[src/rtl/arb2_rr.sv]
// arb2_rr: two-requester round-robin arbiter producing a registered,
// strictly one-hot grant pair for a downstream 2-to-1 encoder.
// The owner-done strobe is named `rel` because `release` is a reserved word.
module arb2_rr #(
  parameter int unsigned HOLD_MAX = 15
) (
  input  logic clk,
  input  logic rst,
  input  logic req0,
  input  logic req1,
  input  logic rel,
  output logic gnt0,
  output logic gnt1,
  output logic busy,
  output logic timeout,
  output logic prio
);

  localparam int unsigned CW = $clog2(HOLD_MAX + 1);
  localparam logic [CW-1:0] LIMIT = CW'(HOLD_MAX);
  localparam logic [CW-1:0] ONE   = CW'(1);

  typedef enum logic [1:0] {
    IDLE = 2'd0,
    G0   = 2'd1,
    G1   = 2'd2
  } state_t;

  state_t        state, state_n;
  logic [CW-1:0] cnt, cnt_n;
  logic          at_lim;
  logic          to_n;
  logic          prio_n;

  // Next-state, hold-count and priority decision for the coming edge
  always_comb begin
    state_n = state;
    cnt_n   = cnt;
    to_n    = 1'b0;
    prio_n  = prio;
    at_lim  = (cnt == LIMIT);

    case (state)
      IDLE: begin
        if (req0 && (!req1 || !prio)) state_n = G0;
        else if (req1)                state_n = G1;
      end
      G0: begin
        if (rel || !req0 || at_lim) begin
          state_n = req1 ? G1 : IDLE;
          to_n    = at_lim && !rel && req0;
        end
      end
      G1: begin
        if (rel || !req1 || at_lim) begin
          state_n = req0 ? G0 : IDLE;
          to_n    = at_lim && !rel && req1;
        end
      end
      default: state_n = IDLE;
    endcase

    // Entry into a grant (from IDLE or by handoff) restarts the count at 1
    // and hands priority to the other requester.
    if (state_n == IDLE) begin
      cnt_n = '0;
    end else if (state_n != state) begin
      cnt_n  = ONE;
      prio_n = (state_n == G0);
    end else begin
      cnt_n = cnt + ONE;
    end
  end

  // State register; outputs are flopped from the next state so they are glitch-free
  always_ff @(posedge clk) begin
    if (rst) begin
      state   <= IDLE;
      cnt     <= '0;
      gnt0    <= 1'b0;
      gnt1    <= 1'b0;
      busy    <= 1'b0;
      timeout <= 1'b0;
      prio    <= 1'b0;
    end else begin
      state   <= state_n;
      cnt     <= cnt_n;
      gnt0    <= (state_n == G0);
      gnt1    <= (state_n == G1);
      busy    <= (state_n != IDLE);
      timeout <= to_n;
      prio    <= prio_n;
    end
  end

endmodule

[config.mk]
export PLATFORM = ihp-sg13g2
export DESIGN_NAME = arb2_rr
export DESIGN_NICKNAME = d
export VERILOG_FILES = /design/src/rtl/arb2_rr.sv
export SDC_FILE = /design/constraint.sdc
export NUM_CORES = 1
export LEC_CHECK = 0
export BUFFER_PORTS_ARGS = -buffer_cell sg13g2_buf_2
export CAP_MARGIN = 20
export CORE_AREA = 24 24 87 90
export DETAILED_ROUTE_END_ITERATION = 10
export DIE_AREA = 0 0 111 114
export SYNTH_ARGS = -nofsm -noshare
export SYNTH_HDL_FRONTEND = slang
export SYNTH_SLANG_ARGS = --single-unit
[constraint.sdc]
create_clock -name clk -period 1.9 [get_ports clk]
set_clock_uncertainty 0.1 [all_clocks]
set_input_delay 0.38 -clock clk [delete_from_list [all_inputs] [get_ports clk]]
set_output_delay 0.38 -clock clk [all_outputs]
set_load 0.05 [all_outputs]
* After elaboration in Yosys (flattened, before gate mapping)
Index checks and enable logic that the tools add are counted.
** Operators by class
- $add $sub $neg :: 1
- Multiply operators :: 0
- Div/mod/pow operators :: 0
- Magnitude comparators :: 0
- Eq/ne operators :: 6
- Shift-type cells :: 0
- Muxes and demuxes :: 11
- Bitwise logic cells :: 1
- Reduce and logical (&&, ||, !) cells :: 19
** Operators by type and width (number)
- 2-bit 2-to-1 mux :: 5
- 2-bit case mux with 3 select lines :: 1
- 1-bit logical OR :: 5
- 4-bit by 1-bit adder with 4-bit output (second input constant) :: 1
- 2-bit by 1-bit equality test with 1-bit output (second input constant) :: 2
- 2-bit equality test (second input constant) :: 2
- 4-bit equality test (second input constant) :: 1
- 1-bit logical AND :: 4
- 1-bit zero test :: 4
- 2-bit zero test :: 2
- 1-bit 2-to-1 mux :: 4
- 3-bit OR reduction :: 1
- 2-bit inequality test :: 1
- 1-bit case mux with 2 select lines :: 1
- 2-bit AND reduction :: 1
- 2-bit nonzero test :: 1
- 2-bit OR reduction :: 1
- 1-bit NOT :: 1
** Storage, ports and cells
- Bits in registers :: 11
- Latch bits :: 0
- Memory bits (writable) :: 0
- Memory bits (read-only) :: 0
- Input bits :: 5
- Output and inout bits :: 5
- Logic and storage cells :: 46
- Memories :: 0

* Logic depth before layout (Yosys ltp)
Gate-level depths: netlist of run 1.
- Word-level depth :: 8
- Gate-level depth with buffers :: 5
- Gate-level depth less buffers :: 4

* Least setup slack after synthesis of run 1
OpenSTA, ideal clock, no wires.
- Path type :: register to register
- Start :: register state[0]
- End :: register cnt[1]
- Setup time :: 0.149 ns
- Arrival :: 1.055 ns
- Required time :: 1.651 ns
- Slack :: 0.596 ns
- Cell stages (with the launch flop) :: 6
- Path buffers :: 1
- Period minus slack after synthesis :: 1.304 ns
- Cell sequence :: dfrbpq_1 > buf_1 > or2_1 > o21ai_1 > a221oi_1 > a221oi_1
** Between the ends
- Longest elaborated chain between the ends :: 5
- Elaborated cells on any way between the ends :: 11
- Those cells by class :: eq/ne: 3; mux: 5; reduce/logical: 3
** RTL lines
- start, declared :: RTL line 29 : state_t state, state_n;
- start signal, assigned :: RTL line 86 : state <= state_n;
- 2-bit 2-to-1 mux :: RTL line 46 : else if (req1) state_n = G1;
- 2-bit 2-to-1 mux :: RTL line 45 : if (req0 && (!req1 || !prio)) state_n = G0;
- 2-bit case mux with 3 select lines :: RTL line 43 : case (state)
- 2-bit inequality test or 2-bit zero test (tied branches) :: RTL line 67, 65
- 3-bit OR reduction (no line) *
- end signal, assigned :: RTL line 87 : cnt <= cnt_n;
- end, declared :: RTL line 30 : logic [CW-1:0] cnt, cnt_n;
Mark *: on every way between the ends. The rest lies on a longest branch, timed or not.
A chain may end at the register's enable or synchronous reset.

* Final worst setup path of run 1
- Start :: register cnt[0]
- End :: register cnt[2]
** Between the ends
- Longest elaborated chain between the ends :: 6
- Elaborated cells on any way between the ends :: 10
- Those cells by class :: add/sub: 1; eq/ne: 2; mux: 3; reduce/logical: 4
** RTL lines
- 4-bit equality test :: RTL line 41 : at_lim = (cnt == LIMIT);
- 1-bit logical OR, on equally long branches :: RTL line 55, 49
- 2-bit 2-to-1 mux, on equally long branches :: RTL line 55, 49
- 2-bit case mux with 3 select lines :: RTL line 43
- 2-bit inequality test or 2-bit zero test (tied branches) :: RTL line 67, 65
- 3-bit OR reduction (no line)
Several ways; a longest one is shown, not always the timed one.

==> results of run 1 <==
where the power goes:
group          internal [mW]  switching, mW
registers              0.274         0.0106
clock network         0.0330         0.0443
logic                 0.0283         0.0500
sequential cells by signal (all words and copies together), names as in the netlist:
register,cells
state,2
cnt,4
timeout,1
busy,1
prio,1
metrics by stage:
| stage | instances | setup slack, ns | total power, mW | area [sq um] | util (%) |
|---|---|---|---|---|---|
| 2_1_floorplan | 74 | 0.596 | 0.341 | 1050 | - |
| 3_3_place_gp | 83 | 0.483 | 0.365 | 1110 | 29.2 |
| 3_5_place_dp | 83 | 0.496 | 0.365 | 1110 | 29.2 |
| 4_1_cts | 87 | 0.487 | 0.443 | 1140 | 30.1 |
| 5_1_grt | 87 | 0.381 | 0.463 | 1140 | 30.1 |
| 6_report | 87 | 0.480 | 0.440 | 1140 | 30.1 |
per-layer routing:
metal | part of all wire, % | vias up | track usage, %
Metal5 | 0 | - | 0
Metal4 | 3.6 | 0 | 0.0771
Metal3 | 47 | 20 | 3.52
Metal2 | 49 | 244 | 6.05
Metal1 | - | 275 | -
cell usage after synthesis:
cell type	instances	area (sq um)
sg13g2_nand3_1	1	9.07
sg13g2_nor4_1	4	43.5
sg13g2_a22oi_1	2	21.7
sg13g2_buf_8	1	23.6
sg13g2_nand2_1	5	36.3
sg13g2_a21oi_1	1	9.07
sg13g2_nor2b_1	3	27.2
sg13g2_buf_1	1	7.26
sg13g2_nor3_1	4	36.3
sg13g2_dfrbpq_1	9	441
sg13g2_or3_1	1	12.7
sg13g2_and4_1	1	14.5
sg13g2_or2_2	2	21.8
sg13g2_inv_1	5	27.2
sg13g2_a221oi_1	6	87.1
sg13g2_nand2b_1	8	72.6
sg13g2_tiehi	1	7.26
sg13g2_o21ai_1	4	36.3
sg13g2_or2_1	2	18.1
sg13g2_nor2_1	5	36.3
cells by family after synthesis:
logic type,share of synthesized area [%]
flip-flops,44.6
AND/OR/NAND/NOR,33.2
other,0.734
buffers and inverters,5.87
AO/OA/AOI/OAI,15.6
layout make-up:
type	instances	share of cell area, %
clock buffers	3	2.38
clock inverters	1	0.475
inverters	5	2.38
multi-input cells	49	42.2
flip-flops and latches	9	38.5
tie cells	9	5.71
repair buffers	11	8.40
worst max-delay path, stage by stage (launching register included):
cell and delay, ns:
sg13g2_dfrbpq_1 0.25, sg13g2_and4_1 0.26, sg13g2_o21ai_1 0.11, sg13g2_a221oi_1 0.37, sg13g2_a221oi_1 0.17
worst max path at each step:
| stage | depth (start not counted) | end | start | slack (ns) |
|---|---|---|---|---|
| 2_1_floorplan | 5 | cnt[1] | state[0] | 0.60 |
| 3_3_place_gp | 5 | cnt[1] | rel | 0.48 |
| 3_5_place_dp | 5 | cnt[1] | rel | 0.50 |
| 4_1_cts | 4 | cnt[1] | cnt[0] | 0.49 |
| 5_1_grt | 4 | cnt[1] | cnt[0] | 0.38 |
| 6_report | 4 | cnt[2] | cnt[0] | 0.48 |
==> load_flow_metrics.sql, run 1 <==
INSERT INTO impl_metrics (metric_group, metric, value, unit) VALUES
('setup_path', 'critical_path.max_fanout', '7', ''),
('hold_path', 'hold_end', 'timeout', ''),
('setup_path', 'critPathArrivalTime', '1.33', 'ns'),
('die', 'dieWidth', '111', 'um'),
('setup_path', 'setup.worst_path.start_class', 'flop', ''),
('clock_network', 'cts_hold_buffers', '0', ''),
('power_and_ir_drop', 'power.density_cell_area', '385', 'nW/um^2'),
('die', 'core_area', '3800', 'sq um'),
('clock_network', 'worstSkewPairLatency', '0.17', 'ns'),
('sta', 'final_setup_vio_count', '0', ''),
('hold_path', 'hold_path_startpoint', 'cnt[3]', ''),
('synth', 'synth-seq-area-share', '44.6', '%'),
('clock_network', 'clk_transition_reported_paths', '0.06', 'ns'),
('sta', 'whs', '0.236', 'ns'),
('hold_path', 'hold_path.class', 'flop to flop', ''),
('power_and_ir_drop', 'static-leakage-power', '166', 'nW'),
('sta', 'rsz0062_at_grt', 'false', ''),
('power_and_ir_drop', 'peakVddDrop', '1.64', 'mV'),
('die', 'die-area', '12700', 'sq um'),
('grt', 'grt_start_max_net_pins', '8', ''),
('setup_path', 'crit-reg2reg-launch', 'cnt[0]', ''),
('grt', 'gr-usage-all-layers', '2.33', '%'),
('synth', 'synth.ff_latch_count', '9', ''),
('place', 'placement.io_buffers', '9', ''),
('clock_network', 'post-cts-setup-buffers', '0', ''),
('die', 'die_h', '114', 'um'),
('sta', 'drv_slew', '0', ''),
('sta', 'final.setup.tns', '0', 'ns'),
('place', 'gp_routability_congestion', '0.509', ''),
('die', 'count_of_inserted_tapcells', '0', ''),
('sta', 'max-slew-margin-rel', '84.0', '%'),
('cells_and_area', 'mostFrequentLayoutCell', 'sg13g2_buf_2', ''),
('detailed_routing', 'wl_on_metal2', '927', 'um'),
('grt', 'via_count_of_the_first_global_routing_pass', '520', ''),
('cells_and_area', 'final_cell_mix', '12 x sg13g2_buf_2, 9 x sg13g2_dfrbpq_1, 9 x sg13g2_tiehi', ''),
('die', 'initial_core_util', '26.0', '%'),
('cells_and_area', 'design.final.nets', '93', ''),
('detailed_routing', 'finalWirelength', '1880', 'um'),
('job', 'maxCapViolations', '0', ''),
('setup_path', 'timing_worst_setup_path_type', 'flop to flop', ''),
('cells_and_area', 'drive_above_1_share', '16.1', '%'),
('clock_network', 'clock_tree_root', 'sg13g2_buf_2', ''),
('detailed_routing', 'detailedRoute.firstPassIterationCount', '4', ''),
('sta', 'drv_fanout', '0', ''),
('clock_network', 'htree_num_levels', '1', ''),
('detailed_routing', 'vias', '539', ''),
('sta', 'max_freq', '704', 'MHz'),
('setup_path', 'required', '1.81', 'ns'),
('detailed_routing', 'route.detailed.vias_per_inst', '6.20', ''),
('place', 'dp_hpwl', '1390', 'um'),
('die', 'std_cell_rows', '16', ''),
('detailed_routing', 'metal3RoutedLength', '888', 'um'),
('clock_network', 'clock_tree_from_tritoncts', 'built', ''),
('sta', 'period_needed', '1.42', 'ns'),
('outcome', 'status', 'finished clean', ''),
('detailed_routing', 'drt-initial-drc-count', '62', ''),
('cells_and_area', 'area_growth', '15.8', '%'),
('clock_network', 'cts_buffer_depth', '2', ''),
('sta', 'worst-slew-pin-transition', '0.400', 'ns'),
('setup_path', 'rrSetupSlack', '0.48', 'ns'),
('synth', 'synth.avg_cell_area', '15.0', 'sq um'),
('detailed_routing', 'routed_length_on_metal4', '67', 'um'),
('synth', 'post_synth_inst_count', '66', ''),
('hold_path', 'cell_depth_of_the_worst_min_delay_path', '2', ''),
('detailed_routing', 'detail-route-antenna-nets', '0', ''),
('sta', 'layout_worst_path_cycle_share', '74.7', '%'),
('sta', 'hold_violations', '0', ''),
('cells_and_area', 'multi_input_comb_area', '483', 'sq um'),
('setup_path', 'critical_path_end_type', 'flop', ''),
('grt', 'gr-total-overflow', '0', ''),
('cells_and_area', 'antenna_cells', '0', ''),
('grt', 'grt_pass1_wl', '3250', 'um'),
('die', 'pin_count', '10', ''),
('setup_path', 'critical_path.reg2reg.endpoint', 'cnt[2]', ''),
('clock_network', 'cts_inserted_buffers', '3', ''),
('setup_path', 'worst-r2r-cell-count', '4', ''),
('clock_network', 'cts_sinks', '9', ''),
('clock_network', 'postCtsResizedCells', '0', ''),
('detailed_routing', 'wire_per_inst', '21.6', 'um'),
('grt', 'antenna_found_initial', '0', ''),
('synth', 'syn-cell-area', '989', 'sq um'),
('cells_and_area', 'fillCellCount', '279', ''),
('synth', 'post_synth_num_cell_types', '20', ''),
('detailed_routing', 'drt_drc_violations_left', '0', ''),
('cells_and_area', 'area.sequential', '441', 'sq um'),
('synth', 'yosys_warnings', '1', '');
(Power assumes the default switching activity.)
==> inputs of run 2 (changes only) <==
--- a/config.mk
+++ b/config.mk
@@ -5,6 +5,7 @@
 export SDC_FILE = /design/constraint.sdc
 export NUM_CORES = 1
 export LEC_CHECK = 0
+export ABC_AREA = 1
 export BUFFER_PORTS_ARGS = -buffer_cell sg13g2_buf_2
 export CAP_MARGIN = 20
 export CORE_AREA = 24 24 87 90
==> constraint.sdc (replaced) <==
create_clock -name clk -period 1.4 [get_ports clk]
set_clock_uncertainty 0.1 [all_clocks]
set_input_delay 0.28 -clock clk [delete_from_list [all_inputs] [get_ports clk]]
set_output_delay 0.28 -clock clk [all_outputs]
set_load 0.05 [all_outputs]
==> run 2 against run 1 <==
Compared with the run above:
- sequential share of layout area increased by 3.6 points
- final cell count decreased by 9.2%
- global-route usage decreased by 0.52 points
- sequential cell count unchanged
- non-clock buffer count decreased by 2
- critical endpoint unchanged
==> load_flow_metrics.sql, run 2 <==
INSERT INTO impl_metrics (metric_group, metric, value, unit) VALUES
('die', 'dieWidth', '111', 'um'),
('detailed_routing', 'drt_drc_violations_left', '0', ''),
('clock_network', 'postCtsResizedCells', '0', ''),
('grt', 'gr-total-overflow', '0', ''),
('cells_and_area', 'largest-register', 'cnt', ''),
('synth', 'synth-seq-area-share', '50.4', '%'),
('power_and_ir_drop', 'p_comb_share', '17.4', '%'),
('detailed_routing', 'detailedRoute.firstPassIterationCount', '2', ''),
('hold_path', 'hold_path_startpoint', 'rel', ''),
('sta', 'hold_violations', '0', ''),
('clock_network', 'clock_tree_root', 'sg13g2_buf_2', ''),
('clock_network', 'cts_hold_buffers', '0', ''),
('grt', 'grt_pass1_wl', '2350', 'um'),
('place', 'dp_hpwl', '1190', 'um'),
('synth', 'yosys_warnings', '1', ''),
('die', 'die-area', '12700', 'sq um'),
('grt', 'grt_start_max_net_pins', '6', ''),
('setup_path', 'crit-reg2reg-launch', 'cnt[0]', ''),
('cells_and_area', 'layout.cells.non_filler', '79', ''),
('sta', 'layout_worst_path_cycle_share', '85.7', '%'),
('die', 'initial_core_util', '23.0', '%'),
('sta', 'max_freq', '834', 'MHz'),
('detailed_routing', 'vias', '398', ''),
('clock_network', 'worstSkewPairLatency', '0.17', 'ns'),
('die', 'std_cell_rows', '16', ''),
('sta', 'final.setup.tns', '0', 'ns'),
('cells_and_area', 'largest_registers', 'cnt (4), state (2)', ''),
('cells_and_area', 'final_cell_mix', '12 x sg13g2_nand2_1, 12 x sg13g2_buf_2, 9 x sg13g2_dfrbpq_1, 9 x sg13g2_tiehi', ''),
('synth', 'synth_xor_area_share', '3.32', '%'),
('grt', 'groute.layer.metal2.usage', '4.28', '%'),
('synth', 'yosys.area_share.simple', '38.6', '%'),
('detailed_routing', 'routed_length_on_metal4', '2', 'um'),
('cells_and_area', 'drive_above_1_share', '27.8', '%'),
('setup_path', 'critical_path_slowest_stage_cell', 'sg13g2_dfrbpq_1', ''),
('cells_and_area', 'fillCellCount', '263', ''),
('synth', 'yosys.cell_count.top_type', 'sg13g2_nand2_1', ''),
('synth', 'post_synth_num_cell_types', '18', ''),
('setup_path', 'worst-r2r-cell-count', '10', ''),
('power_and_ir_drop', 'pwr-share-clk', '17.7', '%'),
('clock_network', 'htree_num_levels', '1', ''),
('detailed_routing', 'metal3RoutedLength', '684', 'um'),
('cells_and_area', 'largest_register_ff_count', '4', ''),
('grt', 'top_usage_layer', 'Metal2', ''),
('synth', 'synth_commonest_cells', '12 x sg13g2_nand2_1, 9 x sg13g2_dfrbpq_1, 5 x sg13g2_nand2_2, 5 x sg13g2_nand3_1, 5 x sg13g2_nor2_1', ''),
('power_and_ir_drop', 'fin_total_pwr', '0.587', 'mW'),
('setup_path', 'setup.worst_path.start_class', 'flop', ''),
('detailed_routing', 'detail-route-antenna-nets', '0', ''),
('grt', 'metal4_usage', '0', '%'),
('synth', 'synthDominantCellAreaShare', '50.4', '%'),
('die', 'core_area', '3800', 'sq um'),
('setup_path', 'critical_path.max_fanout', '5', ''),
('setup_path', 'required', '1.33', 'ns'),
('clock_network', 'clock_tree_from_tritoncts', 'built', ''),
('detailed_routing', 'wl_on_metal2', '783', 'um'),
('hold_path', 'cell_depth_of_the_worst_min_delay_path', '2', ''),
('grt', 'via_count_of_the_first_global_routing_pass', '408', ''),
('power_and_ir_drop', 'internal-power', '0.449', 'mW'),
('place', 'gp_routability_congestion', '0.510', ''),
('outcome', 'status', 'finished clean', ''),
('synth', 'yosysTopAreaCell', 'sg13g2_dfrbpq_1', ''),
('synth', 'synth_compound_gate_area_share', '3.32', '%'),
('sta', 'final_setup_vio_count', '0', ''),
('cells_and_area', 'multi_input_comb_area', '396', 'sq um'),
('sta', 'worst_path_setup_slack_after_routing', '0.201', 'ns'),
('cells_and_area', 'antenna_cells', '0', ''),
('detailed_routing', 'finalWirelength', '1470', 'um'),
('synth', 'synth_comb_area_leader', 'simple AND/OR/NAND/NOR gates', ''),
('sta', 'drv_fanout', '0', ''),
('sta', 'max-slew-margin-rel', '94.7', '%'),
('setup_path', 'cp_cell_sequence', 'nand2_2 > nor2b_2 > nand2_2 > nand3_1 > nand2_1 > nor2b_2 > nand2_1 > nand2_1 > nand2_2 > nor3_1', ''),
('sta', 'rsz0062_at_grt', 'false', ''),
('hold_path', 'hold_path.class', 'input port to flop', ''),
('place', 'dp_worst_setup_slack', '0.169', 'ns'),
('synth', 'syn-cell-area', '875', 'sq um'),
('power_and_ir_drop', 'power.density_cell_area', '561', 'nW/um^2'),
('grt', 'antenna_found_initial', '0', ''),
('power_and_ir_drop', 'peakVddDrop', '2.40', 'mV'),
('synth', 'post_synth_inst_count', '58', ''),
('grt', 'metal3_usage', '3.10', '%'),
('power_and_ir_drop', 'sw_pwr', '0.137', 'mW'),
('synth', 'synth.avg_cell_area', '15.1', 'sq um'),
('setup_path', 'max_stage_delay', '0.22', 'ns'),
('clock_network', 'cts_buffer_depth', '2', ''),
('power_and_ir_drop', 'switching_share', '23.4', '%'),
('die', 'count_of_inserted_tapcells', '0', ''),
('synth', 'synthTopCellsByArea', 'sg13g2_dfrbpq_1 50%, sg13g2_nand2_1 10%, sg13g2_nand2_2 6.2%', ''),
('setup_path', 'timing_worst_setup_path_type', 'flop to flop', ''),
('place', 'numPlacedInstances', '75', ''),
('clock_network', 'post-cts-setup-buffers', '0', ''),
('die', 'pin_count', '10', ''),
('synth', 'synth-main-ff-cell', 'sg13g2_dfrbpq_1', ''),
('cells_and_area', 'area.sequential', '441', 'sq um'),
('die', 'die_h', '114', 'um'),
('sta', 'whs', '0.147', 'ns'),
('power_and_ir_drop', 'static-leakage-power', '175', 'nW'),
('setup_path', 'worstSetupStartpoint', 'cnt[0]', ''),
('synth', 'synth.ff_latch_count', '9', ''),
('cells_and_area', 'area_growth', '19.7', '%'),
('sta', 'period_needed', '1.20', 'ns'),
('detailed_routing', 'wire_per_inst', '18.6', 'um'),
('clock_network', 'clk_transition_reported_paths', '0.06', 'ns'),
('clock_network', 'cts_sinks', '9', ''),
('setup_path', 'critPathArrivalTime', '1.13', 'ns'),
('cells_and_area', 'design.final.nets', '85', ''),
('clock_network', 'cts_inserted_buffers', '3', ''),
('place', 'placement.io_buffers', '9', ''),
('job', 'maxCapViolations', '0', ''),
('sta', 'drv_slew', '0', ''),
('synth', 'synth_mux_area_share', '0', '%'),
('grt', 'gr-usage-all-layers', '1.81', '%'),
('detailed_routing', 'route.detailed.vias_per_inst', '5.04', ''),
('setup_path', 'critical_path_end_type', 'flop', ''),
('power_and_ir_drop', 'seq_power_share', '64.9', '%'),
('detailed_routing', 'drt-initial-drc-count', '9', ''),
('sta', 'worst-slew-pin-transition', '0.133', 'ns');
-- run 2: stage by stage --
stage / util, % / area (sq um)
floorplan: - / 933
global placement: 26.7 / 1010
detailed placement: 26.7 / 1010
CTS: 27.5 / 1050
global route: 27.5 / 1050
finish: 27.5 / 1050
-- run 2: metal layers --
layer	vias up	part of all wire, %
Metal1	226	-
Metal2	170	53
Metal3	2	47
Metal4	0	0.14
Metal5	-	0
-- run 2: power groups by stage --
stage | sequential [mW] | combinational [mW] | clock (mW)
2_1_floorplan | 0.408 | 0.0525 | 0
3_3_place_gp | 0.386 | 0.102 | 0
3_5_place_dp | 0.387 | 0.103 | 0
4_1_cts | 0.381 | 0.104 | 0.107
5_1_grt | 0.382 | 0.116 | 0.121
6_report | 0.381 | 0.102 | 0.104
-- run 2: cells by family (layout without fill, tap and decap cells) --
logic type	after synthesis	after routing
other	1	9
AND/OR/NAND/NOR	38	38
XOR/XNOR	2	2
AO/OA/AOI/OAI	3	3
buffers and inverters	5	18
flip-flops	9	9
-- run 2: final cells by class --
type	count	share of cell area, %
tie cells	9	6.24
clock buffers	3	2.60
repair buffers	9	7.80
multi-input cells	43	37.8
clock inverters	1	0.520
inverters	5	2.95
flip-flops and latches	9	42.1
-- run 2: final timing paths --
kind         endpoint  slack, ns
max reg2reg    cnt[2]       0.20
min reg2reg   timeout       0.22
max            cnt[2]       0.20
min           timeout       0.15
-- run 2: worst max-delay path, delay by kind of cell (launching register included) --
kind	cells	cell delay, ns
DFF	1	0.22
and+or+nand+nor	10	0.73
==> inputs of run 3 (changes only) <==
--- a/config.mk
+++ b/config.mk
@@ -6,7 +6,7 @@
 export NUM_CORES = 1
 export LEC_CHECK = 0
 export ABC_AREA = 1
-export BUFFER_PORTS_ARGS = -buffer_cell sg13g2_buf_2
+export BUFFER_PORTS_ARGS = -buffer_cell sg13g2_buf_1
 export CAP_MARGIN = 20
 export CORE_AREA = 24 24 87 90
 export DETAILED_ROUTE_END_ITERATION = 10
==> run 3 against run 2 <==
Compared with the run above:
- design area decreased by 1.6%
- hold slack gained 0.037 ns
- maximum frequency decreased by 0.44%
- register-to-register slack is essentially flat
- largest power group unchanged
- utilization decreased by 0.43 points
- final cell count stayed put
- critical path depth did not move
==> load_flow_metrics.sql, run 3 (synthesis gave the netlist of run 2 again) <==
INSERT INTO impl_metrics (metric_group, metric, value, unit) VALUES
('grt', 'gr-total-overflow', '0', ''),
('clock_network', 'post-cts-setup-buffers', '0', ''),
('grt', 'gr-usage-all-layers', '1.87', '%'),
('hold_path', 'hold_path.class', 'input port to flop', ''),
('clock_network', 'clk_transition_reported_paths', '0.06', 'ns'),
('setup_path', 'timing_worst_setup_path_type', 'flop to flop', ''),
('setup_path', 'crit-reg2reg-launch', 'cnt[0]', ''),
('clock_network', 'postCtsResizedCells', '0', ''),
('sta', 'final_setup_vio_count', '0', ''),
('setup_path', 'critical_path.reg2reg.endpoint', 'cnt[2]', ''),
('sta', 'max-slew-margin-rel', '90.8', '%'),
('die', 'die-area', '12700', 'sq um'),
('clock_network', 'cts_hold_buffers', '0', ''),
('cells_and_area', 'design.final.nets', '85', ''),
('sta', 'drv_slew', '0', ''),
('power_and_ir_drop', 'peakVddDrop', '2.36', 'mV'),
('place', 'placement.io_buffers', '9', ''),
('sta', 'period_needed', '1.20', 'ns'),
('grt', 'via_count_of_the_first_global_routing_pass', '437', ''),
('grt', 'antenna_found_initial', '0', ''),
('detailed_routing', 'drt-initial-drc-count', '18', ''),
('detailed_routing', 'vias', '413', ''),
('power_and_ir_drop', 'power.density_cell_area', '562', 'nW/um^2'),
('setup_path', 'required', '1.32', 'ns'),
('die', 'dieWidth', '111', 'um'),
('clock_network', 'cts_sinks', '9', ''),
('sta', 'drv_fanout', '0', ''),
('detailed_routing', 'finalWirelength', '1480', 'um'),
('sta', 'worst-slew-pin-transition', '0.230', 'ns'),
('clock_network', 'cts_buffer_depth', '2', ''),
('setup_path', 'critical_path_end_type', 'flop', ''),
('place', 'numPlacedInstances', '75', ''),
('outcome', 'status', 'finished clean', ''),
('sta', 'final.setup.tns', '0', 'ns'),
('cells_and_area', 'final_util', '27.1', '%'),
('detailed_routing', 'detailedRoute.firstPassIterationCount', '4', ''),
('setup_path', 'setup.worst_path.start_class', 'flop', ''),
('detailed_routing', 'detail-route-antenna-nets', '0', ''),
('cells_and_area', 'antenna_cells', '0', ''),
('sta', 'whs', '0.184', 'ns'),
('cells_and_area', 'layout.cells.non_filler', '79', ''),
('place', 'dp_hpwl', '1230', 'um'),
('grt', 'grt_pass1_wl', '2540', 'um'),
('sta', 'hold_violations', '0', ''),
('setup_path', 'rrSetupSlack', '0.20', 'ns'),
('die', 'pin_count', '10', ''),
('grt', 'grt_start_max_net_pins', '6', ''),
('place', 'gp_routability_congestion', '0.510', ''),
('setup_path', 'worst-r2r-cell-count', '10', ''),
('sta', 'max_freq', '830', 'MHz'),
('die', 'die_h', '114', 'um'),
('die', 'initial_core_util', '23.0', '%'),
('setup_path', 'worstSetupStartpoint', 'cnt[0]', ''),
('cells_and_area', 'drive_above_1_share', '16.5', '%'),
('cells_and_area', 'largest-register', 'cnt', ''),
('cells_and_area', 'largest_register_ff_count', '4', ''),
('setup_path', 'setup.worst_path.end', 'cnt[2]', ''),
('sta', 'rsz0062_at_grt', 'false', ''),
('clock_network', 'htree_num_levels', '1', ''),
('detailed_routing', 'route.detailed.vias_per_inst', '5.23', ''),
('setup_path', 'critical_path.max_fanout', '5', ''),
('cells_and_area', 'mostFrequentLayoutCell', 'sg13g2_nand2_1', ''),
('die', 'core_area', '3800', 'sq um'),
('detailed_routing', 'wire_per_inst', '18.7', 'um'),
('sta', 'layout_worst_path_cycle_share', '86.0', '%'),
('clock_network', 'clock_tree_from_tritoncts', 'built', ''),
('power_and_ir_drop', 'static-leakage-power', '173', 'nW'),
('cells_and_area', 'final_cell_mix', '12 x sg13g2_nand2_1, 9 x sg13g2_dfrbpq_1, 9 x sg13g2_tiehi, 9 x sg13g2_buf_1', ''),
('die', 'std_cell_rows', '16', ''),
('cells_and_area', 'area_growth', '17.8', '%'),
('detailed_routing', 'drt_drc_violations_left', '0', ''),
('job', 'maxCapViolations', '0', ''),
('setup_path', 'critPathArrivalTime', '1.13', 'ns'),
('clock_network', 'worstSkewPairLatency', '0.16', 'ns'),
('cells_and_area', 'largest_registers', 'cnt (4), state (2)', ''),
('clock_network', 'cts_inserted_buffers', '3', ''),
('die', 'count_of_inserted_tapcells', '0', ''),
('clock_network', 'clock_tree_root', 'sg13g2_buf_2', '');
-- run 3: cell count changes in the layout (fill, tap and decap cells not counted) --
cell,change
sg13g2_buf_1,+9
sg13g2_buf_2,-9
-- run 3: area by class of cell --
type                            instances  area [sq um]
Clock buffer                            3          27.2
Clock inverter                          1          5.44
Fill cell                             275          2770
Inverter                                5          30.8
Multi-Input combinational cell         43           396
Sequential cell                         9           441
Tie cell                                9          65.3
Timing Repair Buffer                    9          65.3
-- run 3: per-stage QoR --
step / instance area [sq um] / setup WS, ns / power [mW]
2_1_floorplan: 933 / 0.272 / 0.460
3_3_place_gp: 998 / 0.149 / 0.484
3_5_place_dp: 998 / 0.119 / 0.486
4_1_cts: 1030 / 0.187 / 0.584
5_1_grt: 1030 / 0.0190 / 0.608
6_report: 1030 / 0.195 / 0.579
-- run 3: power by group --
part / switching [mW] / total, mW / internal, mW
clock network: 0.0546 / 0.0994 / 0.0447
logic: 0.0704 / 0.0995 / 0.0291
registers: 0.00905 / 0.380 / 0.371
-- run 3: metal layers --
layer	vias up	track usage (%)	routed length (um)
Metal5	-	0	0
Metal4	0	0	27
Metal3	12	3.10	688
Metal2	175	4.55	765
Metal1	226	-	-
-- run 3: worst min-delay path by stage --
stage                start       to  slack, ns  cells after the start
floorplan           cnt[3]  timeout       0.19                      2
global placement    cnt[3]  timeout       0.21                      2
detailed placement  cnt[3]  timeout       0.21                      2
CTS                    rel  timeout       0.18                      2
global route           rel  timeout       0.18                      2
finish                 rel  timeout       0.18                      2
-- run 3: critical path, cell delays in order (launching register included) --
cell	delay [ns]
sg13g2_dfrbpq_1	0.21
sg13g2_nand2_2	0.08
sg13g2_nor2b_2	0.07
sg13g2_nand2_2	0.08
sg13g2_nand3_1	0.07
sg13g2_nand2_1	0.07
sg13g2_nor2b_2	0.08
sg13g2_nand2_1	0.06
sg13g2_nand2_1	0.05
sg13g2_nand2_2	0.09
sg13g2_nor3_1	0.10
